[src/rtl/mux_rd_arbiter.sv]
// mux_rd_arbiter
//   Round-robin arbiter and sequencer that shares one 2**address-entry read
//   mux between NREQ requesters. Each cycle it grants one requester, drives
//   the mux select with that requester's address, and captures the mux
//   output in a response register that has valid/ready backpressure.
//
// Ports
//   clk_i       clock, rising edge
//   rst_ni      synchronous active-low reset
//   req_i       per-requester read request level
//   addr_i      per-requester read address
//   gnt_o       one-hot combinational grant
//   sel_o       select to the shared mux
//   mux_data_i  combinational output of the shared mux
//   rvalid_o    response valid
//   rready_i    response consumer ready
//   rid_o       index of the requester that owns rdata_o
//   rdata_o     registered read data
//   burst_i     (MUXARB_BURST_EN only) beats-1 per requester
//   rlast_o     (MUXARB_BURST_EN only) last beat of a response sequence
//
// Optional feature: define MUXARB_BURST_EN to add incrementing bursts of
// up to four beats per grant.
module mux_rd_arbiter #(
  parameter int n       = 4,
  parameter int address = 8,
  parameter int NREQ    = 4,
  parameter int IDW     = 2
) (
  input  logic                             clk_i,
  input  logic                             rst_ni,
  input  logic [NREQ-1:0]                  req_i,
  input  logic [NREQ-1:0][address-1:0]     addr_i,
`ifdef MUXARB_BURST_EN
  input  logic [NREQ-1:0][1:0]             burst_i,
  output logic                             rlast_o,
`endif
  output logic [NREQ-1:0]                  gnt_o,
  output logic [address-1:0]               sel_o,
  input  logic [n-1:0]                     mux_data_i,
  output logic                             rvalid_o,
  input  logic                             rready_i,
  output logic [IDW-1:0]                   rid_o,
  output logic [n-1:0]                     rdata_o
);

  function automatic logic [IDW-1:0] next_ptr(input logic [IDW-1:0] w);
    return IDW'((int'(w) + 1) % NREQ);
  endfunction

  logic [IDW-1:0]     ptr;
  logic [address-1:0] sel_q;
  logic [IDW-1:0]     win;
  logic [IDW-1:0]     cand;
  logic               found;
  logic               stall;
  logic               grant;
  logic               in_burst;

  assign stall = rvalid_o & ~rready_i;

`ifdef MUXARB_BURST_EN
  typedef enum logic {IDLE, BURST} state_t;
  state_t             state;
  logic [address-1:0] base;
  logic [1:0]         cnt;
  logic [1:0]         k;
  logic [IDW-1:0]     owner;
  logic               burst_beat;

  assign in_burst   = (state == BURST);
  assign burst_beat = in_burst & ~stall & rst_ni;
`else
  assign in_burst = 1'b0;
`endif

  // Rotating priority search starting at ptr.
  always_comb begin
    found = 1'b0;
    win   = '0;
    cand  = '0;
    for (int j = 0; j < NREQ; j++) begin
      cand = IDW'((int'(ptr) + j) % NREQ);
      if (!found && req_i[cand]) begin
        found = 1'b1;
        win   = cand;
      end
    end
  end

  // No arbitration while stalled, in reset, or while a burst owns the mux.
  assign grant = found & ~stall & rst_ni & ~in_burst;
  assign gnt_o = grant ? (NREQ'(1) << win) : '0;

  always_comb begin
    sel_o = sel_q;
`ifdef MUXARB_BURST_EN
    if (in_burst) sel_o = base + {{(address-2){1'b0}}, k};
    else
`endif
    if (grant) sel_o = addr_i[win];
  end

  // Stage p0 -> response register: control, read data and last select.
  always_ff @(posedge clk_i) begin
    if (!rst_ni) begin
      rvalid_o <= 1'b0;
      rdata_o  <= '0;
      rid_o    <= '0;
      ptr      <= '0;
      sel_q    <= '0;
`ifdef MUXARB_BURST_EN
      state    <= IDLE;
      rlast_o  <= 1'b0;
`endif
    end else if (!stall) begin
      // Not stalled means any pending response is consumed this edge, so
      // valid simply follows whether a new beat is loaded.
      rvalid_o <= grant | in_burst;
      if (grant) begin
        rdata_o <= mux_data_i;
        rid_o   <= win;
        sel_q   <= addr_i[win];
        ptr     <= next_ptr(win);
`ifdef MUXARB_BURST_EN
        if (burst_i[win] != 2'd0) begin
          state   <= BURST;
          rlast_o <= 1'b0;
        end else begin
          rlast_o <= 1'b1;
        end
      end else if (in_burst) begin
        rdata_o <= mux_data_i;
        rid_o   <= owner;
        sel_q   <= sel_o;
        if (k == cnt) begin
          rlast_o <= 1'b1;
          state   <= IDLE;
          ptr     <= next_ptr(owner);
        end else begin
          rlast_o <= 1'b0;
        end
`endif
      end
    end
  end

`ifdef MUXARB_BURST_EN
  // Burst context; only meaningful while state is BURST, so left unreset.
  always_ff @(posedge clk_i) begin
    if (grant && burst_i[win] != 2'd0) begin
      base  <= addr_i[win];
      cnt   <= burst_i[win];
      owner <= win;
      k     <= 2'd1;
    end else if (burst_beat && k != cnt) begin
      k <= k + 2'd1;
    end
  end
`endif

endmodule

[config.mk]
export PLATFORM = asap7
export DESIGN_NAME = mux_rd_arbiter
export DESIGN_NICKNAME = d
export VERILOG_FILES = /design/src/rtl/mux_rd_arbiter.sv
export SDC_FILE = /design/constraint.sdc
export NUM_CORES = 1
export LEC_CHECK = 0
export BUFFER_PORTS_ARGS = -buffer_cell BUFx2_ASAP7_75t_R
export CORE_MARGIN = 1
export CORE_UTILIZATION = 43
export CORNER = BC
export DETAILED_ROUTE_END_ITERATION = 10
export GPL_TIMING_DRIVEN = 1
export PLACE_DENSITY = 0.77
export SETUP_SLACK_MARGIN = 30.0
export SYNTH_ARGS = -nofsm -noshare
export SYNTH_HDL_FRONTEND = slang
export SYNTH_SLANG_ARGS = --single-unit
[constraint.sdc]
# times in ps, capacitances in fF
create_clock -name clk_i -period 194 [get_ports clk_i]
set_input_delay 9.7 -clock clk_i [delete_from_list [all_inputs] [get_ports clk_i]]
set_output_delay 9.7 -clock clk_i [all_outputs]
set_load 2 [all_outputs]
==> flow_metrics.py, run 1 <==
metrics = {
    "run_status": {
        "outcome": "finished with violations",
        "violations": "negative setup slack",
    },
    "final_layout": {
        "regArea_um2": 4.96,
        "multiInputGateArea_um2": 10.8,
        "fin_util_pct": 66.2,
        "nNetsFinal": 277,
        "drive_gt1_share_pct": 63.9,
        "antenna_cells": 0,
        "areaGrowthSynthToFinish_pct": 49.9,
        "nFillCells": 223,
        "final_cell_area_um2": 26.0,
    },
    "floorplan": {
        "die_w_um": 8.35,
        "initial_utilization_pct": 44.1,
        "die_h_um": 8.35,
        "ioPinCount": 62,
        "row_count": 23,
        "fp.dieArea_um2": 69.7,
        "core_area_um2": 39.2,
    },
    "logic_synthesis": {
        "yosysMostFrequentCell": "OA21x2",
        "synth_nets": 189,
        "synth_comb_area_leader": "compound AO/OA/AOI/OAI gates",
        "synth-seq-cells": 17,
        "yosys.area.top_type_share_pct": 28.6,
        "synth_xor_area_share_pct": 0,
        "synth.largest_area_cell": "DFFHQNx1",
        "synthDistinctLibCells": 24,
        "postSynthCellCount": 146,
        "synth_area_per_cell_um2": 0.119,
        "yosysSeqAreaShare_pct": 28.6,
        "syn-cell-area_um2": 17.3,
        "synth_simple_gate_area_share_pct": 25.8,
        "synth_warnings": 1,
        "synth_flop_cell": "DFFHQNx1",
        "synthAdderAreaFrac_pct": 0,
        "synth_area_leaders": "DFFHQNx1, OA21x2, AND2x2",
        "synth.cells.most_frequent": "OA21x2, AND2x2, DFFHQNx1",
        "synth-compound-area-share_pct": 35.6,
        "async_flop_share_pct": 0,
    },
    "placement": {
        "place_area_um2": 23.6,
        "dp_hpwl_um": 340,
        "gp_congestion": 0.494,
        "io_buffers": 61,
        "pre_cts_slack_ps": -13.4,
    },
    "timing": {
        "max_freq_ghz": 4.05,
        "hold_viol": 0,
        "maxSlewHeadroom_pct": 87.0,
        "worst-slew-pin-transition_ps": 41.7,
        "finClkSkew_ps": 2.45,
        "setup_viol": 14,
        "period_share_pct": 127,
        "slew_violations": 0,
        "rsz0062_at_grt": "yes",
        "period_minus_slack_ps": 247,
        "setup_ws_ps": -53.2,
    },
    "cts": {
        "cts_buffers": 3,
        "clockRootBuffer": "BUFx2",
        "htreeDepth": 1,
        "clk_pin_slew_ps": 24,
        "cts_tree": "done",
        "clockBufferDepth": 2,
        "clock-sinks": 17,
        "clock_latency_ps": 34,
    },
    "critical_path": {
        "end_kind": "output port",
        "cpMostUsedCell": "AND2x4",
        "worstSetupPathType": "reg -> out",
        "worst_path_max_delay_cell": "DFFHQNx1",
        "cp_max_fo": 7,
        "critPathBufInv": 2,
        "slowest_delay_ps": 51,
        "crit_chain": "AND2x4 > AO21x1 > AO221x2 > BUFx6f > AND2x4 > OA21x2 > OA22x2 > BUFx3",
        "startpoint_type": "register",
        "worstPathArrival_ps": 238,
        "crit_required_ps": 184,
        "crit_family": "compound AO/OA/AOI/OAI gates",
    },
    "route": {
        "wl_m2_um": 167,
        "drt-total-wl_um": 455,
        "drt_iter0_drc": 51,
        "drt-pass1-iter-count": 3,
        "wire_per_inst_um": 1.63,
        "drtAntennaViolNets": 0,
        "wl_m4_um": 56,
        "dr_wl_m3_um": 204,
        "vias_per_cell": 6.07,
        "vias": 1694,
        "drc": 0,
    },
    "grt": {
        "grt_pass1_wl_um": 721,
        "grt_pass1_vias": 1667,
        "grt_max_degree": 20,
        "grt-ovfl-total": 0,
        "track_usage_pct": 8.15,
    },
    "power_and_ir_drop": {
        "ir_worst_vdd_mv": 5.82,
        "total_power_uw": 476,
        "power-per-cell-area_nw_per_um2": 18300,
        "total_leakage_power_nw": 16.6,
    },
    "hold_path": {
        "hold_class": "in -> reg",
    },
    "flow_run": {
        "max_cap_viol_count": 0,
    },
}
## final cells by class
cell class | instances | share of cell area [%]
well taps | 46 | 5.17
flip-flops and latches | 17 | 19.1
clock buffers | 4 | 1.74
repair buffers | 93 | 30.0
multi-input cells | 105 | 41.6
inverters | 14 | 2.41
## worst paths after layout
check / from / to / slack, ps / cells past startpoint
hold reg to reg: sel_q[2] / sel_q[2] / 45 / 2
setup reg to reg: ptr[1] / ptr[1] / -11 / 8
setup / recovery: ptr[1] / sel_o[0] / -53 / 8
hold / removal: rready_i / rvalid_o / 6 / 4
## cells by family after synthesis
| group | Yosys count |
|---|---|
| buffers and inverters | 24 |
| AO/OA/AOI/OAI | 55 |
| AND/OR/NAND/NOR | 50 |
| flip-flops | 17 |
## what timing repair did
action	in CTS	in global routing
hold buffers	9	0
gates resized for setup	20	1
setup buffers	5	2
hold endpoints to repair	5	0
setup endpoints to repair	22	24
pin swaps	19	13
## sequential cells by signal (all words and copies together) (netlist names)
| name | flops |
|---|---|
| ptr | 2 |
| rvalid_o | 1 |
| rid_o | 2 |
| rdata_o | 4 |
| sel_q | 8 |
## cell usage in the layout, fill, tap and decap left out, types with 4 or more instances in the layout
| cell type | Yosys | routed |
|---|---|---|
| AND2x2 | 18 | 15 |
| AND2x4 | 1 | 4 |
| AND3x1 | 16 | 16 |
| AO21x1 | 11 | 11 |
| AO221x1 | 7 | 7 |
| BUFx2 | 3 | 61 |
| BUFx3 | 2 | 26 |
| BUFx6f | 3 | 8 |
| DFFHQNx1 | 17 | 17 |
| INVx1 | 14 | 13 |
| NAND2x1 | 9 | 9 |
| OA211x2 | 9 | 9 |
| OA21x2 | 21 | 21 |
## tightest hold or removal path, stage by stage
cell and delay (ps):
BUFx2 11, BUFx2 12, NOR2x1 5, OA21x2 16
## power by group
part	internal [mW]	leakage (nW)	switching [mW]	total, mW
logic	0.130	13.5	0.0902	0.221
clock network	0.0558	0.359	0.0462	0.102
registers	0.147	2.71	0.00656	0.154
## per-stage QoR
stage,std cells,hold slack (ps),TNS [ps]
6_report,279,6.02,-555
5_1_grt,279,7.09,-653
4_1_cts,277,6.09,-531
3_5_place_dp,259,25.4,-92.4
3_3_place_gp,259,25.1,-60.3
2_1_floorplan,146,13.3,0
## per-layer routing
metal	global-route usage [%]	share of wire [%]
M2	17.7	37
M3	16.2	45
M4	3.02	12
M5	2.86	5.9
M6	0	0
M7	0	0
Note: power is estimated with default switching activity, not from simulation.
==> run 2: changes to the inputs <==
SETUP_SLACK_MARGIN = 15.0   (was 30.0)
==> run 2 against run 1 <==
The run still ends with negative setup slack unresolved; sequential power is essentially flat; non-clock buffer count shrank 6; clock power is essentially flat; combinational power shrank 8%; final cell count shrank 2.2%; via count shrank 1.5%; critical endpoint unchanged; largest cell class unchanged.
==> flow_metrics.py, run 2 (synthesized netlist as in run 1, its figures left out) <==
metrics = {
    "run_status": {
        "outcome": "finished with violations",
        "violations": "negative setup slack",
    },
    "placement": {
        "dp_hpwl_um": 338,
        "gp_congestion": 0.510,
        "io_buffers": 61,
        "dp.cells": 257,
    },
    "power_and_ir_drop": {
        "ir_worst_vdd_mv": 6.98,
        "total_power_uw": 455,
        "power-per-cell-area_nw_per_um2": 18300,
        "total_leakage_power_nw": 15.4,
    },
    "floorplan": {
        "row_count": 23,
        "ioPinCount": 62,
        "core_area_um2": 39.2,
        "die_w_um": 8.35,
        "fp.dieArea_um2": 69.7,
        "die_h_um": 8.35,
        "initial_utilization_pct": 44.1,
    },
    "critical_path": {
        "cp_max_fo": 8,
        "end_kind": "output port",
        "worstPathArrival_ps": 232,
        "crit_required_ps": 184,
        "worstSetupPathType": "reg -> out",
        "startpoint_type": "register",
    },
    "cts": {
        "clock_latency_ps": 33,
        "clockRootBuffer": "BUFx2",
        "clk_pin_slew_ps": 23,
        "cts_buffers": 3,
        "htreeDepth": 1,
        "cts_tree": "done",
        "clock-sinks": 17,
        "clockBufferDepth": 2,
    },
    "flow_run": {
        "max_cap_viol_count": 0,
    },
    "final_layout": {
        "drive_gt1_share_pct": 62.6,
        "nNetsFinal": 271,
        "nFillCells": 240,
        "reg_top3": "sel_q: 8 flops, rdata_o: 4 flops",
        "areaGrowthSynthToFinish_pct": 43.6,
        "top_register": "sel_q",
        "layout.cells.non_filler": 273,
        "antenna_cells": 0,
        "largest_reg_flops": 8,
        "final_common_cell": "BUFx2",
        "layout_common_cells": "BUFx2, OA21x2, BUFx3",
        "fin_util_pct": 63.4,
    },
    "grt": {
        "grt-ovfl-total": 0,
        "track_usage_pct": 7.54,
        "grt_max_degree": 20,
        "grt_pass1_vias": 1602,
        "grt_pass1_wl_um": 665,
    },
    "route": {
        "wire_per_inst_um": 1.58,
        "drt-total-wl_um": 430,
        "drtAntennaViolNets": 0,
        "vias": 1669,
        "drt-pass1-iter-count": 3,
        "vias_per_cell": 6.11,
        "drc": 0,
        "drt_iter0_drc": 38,
    },
    "timing": {
        "max_freq_ghz": 4.15,
        "setup_ws_ps": -47.2,
        "maxSlewHeadroom_pct": 87.1,
        "setup_viol": 13,
        "worst-slew-pin-transition_ps": 41.2,
        "hold_viol": 0,
        "period_minus_slack_ps": 241,
        "slew_violations": 0,
        "finClkSkew_ps": 2.80,
        "whs_ps": 6.21,
        "period_share_pct": 124,
        "rsz0062_at_grt": "yes",
    },
    "hold_path": {
        "hold_class": "in -> reg",
    },
}
[run 2: cell types whose count changed in the layout (fill, tap and decap cells not counted)]
cell / change
INVx2: -1
AND2x4: -2
INVx1: +1
BUFx2: +8
BUFx6f: -5
BUFx4f: -1
BUFx3: -8
AND2x2: +2
[run 2: per-layer routing]
layer  vias to the layer above  track usage, %  wire, um
M6                           0               0         0
M4                          29            3.21        60
M7                           -               0         0
M3                         111            14.3       187
M5                           0            3.18        26
M1                         683               -         -
M2                         846            16.2       156
[run 2: what timing repair did]
action,in CTS,in global routing
endpoints found under the setup margin,20,21
hold buffers,9,0
setup buffers,1,2
gates resized for setup,6,0
cloned,0,0
endpoints found under the hold margin,5,0
pin swaps,6,1
[run 2: stage by stage]
stage | worst slack [ps] | TNS [ps] | cell area (um2)
after floorplan | 0.231 | 0 | 17.3
after global placement | -7.59 | -33.4 | 23.3
after detailed placement | -9.23 | -44.4 | 23.3
after CTS | -47.7 | -399 | 24.7
after global routing | -54.2 | -478 | 24.9
final | -47.2 | -394 | 24.9
[run 2: worst max-delay path, cell delays in order, from the launching register on]
cell,delay [ps]
DFFHQNx1,46
INVx1,15
AO21x1,21
AO221x2,34
BUFx3,19
AND2x2,14
OA21x2,17
OA22x2,18
BUFx2,15
[run 2: path summary, 6_finish.rpt]
| kind | startpoint | endpoint | slack (ps) | cells after the start |
|---|---|---|---|---|
| worst min register to register | sel_q[2] | sel_q[2] | 44 | 2 |
| worst min-delay path | rready_i | rvalid_o | 6 | 4 |
| worst max-delay path | ptr[1] | sel_o[0] | -47 | 8 |
| worst max register to register | ptr[1] | ptr[1] | -2 | 8 |
[run 2: report_power, final]
| part | internal (mW) | leakage (nW) | switching (mW) |
|---|---|---|---|
| sequential | 0.147 | 2.71 | 0.00553 |
| clock | 0.0556 | 0.359 | 0.0433 |
| combinational | 0.117 | 12.4 | 0.0868 |
| total | 0.320 | 15.4 | 0.136 |
[run 2: cell type report]
class                           count  area, um2  area share (%)
Multi-Input combinational cell    105       10.7            43.0
Sequential cell                    17       4.96            19.9
Tap cell                           46       1.34            5.39
Clock buffer                        4      0.452            1.82
Inverter                           14      0.612            2.46
Timing Repair Buffer               87       6.82            27.4
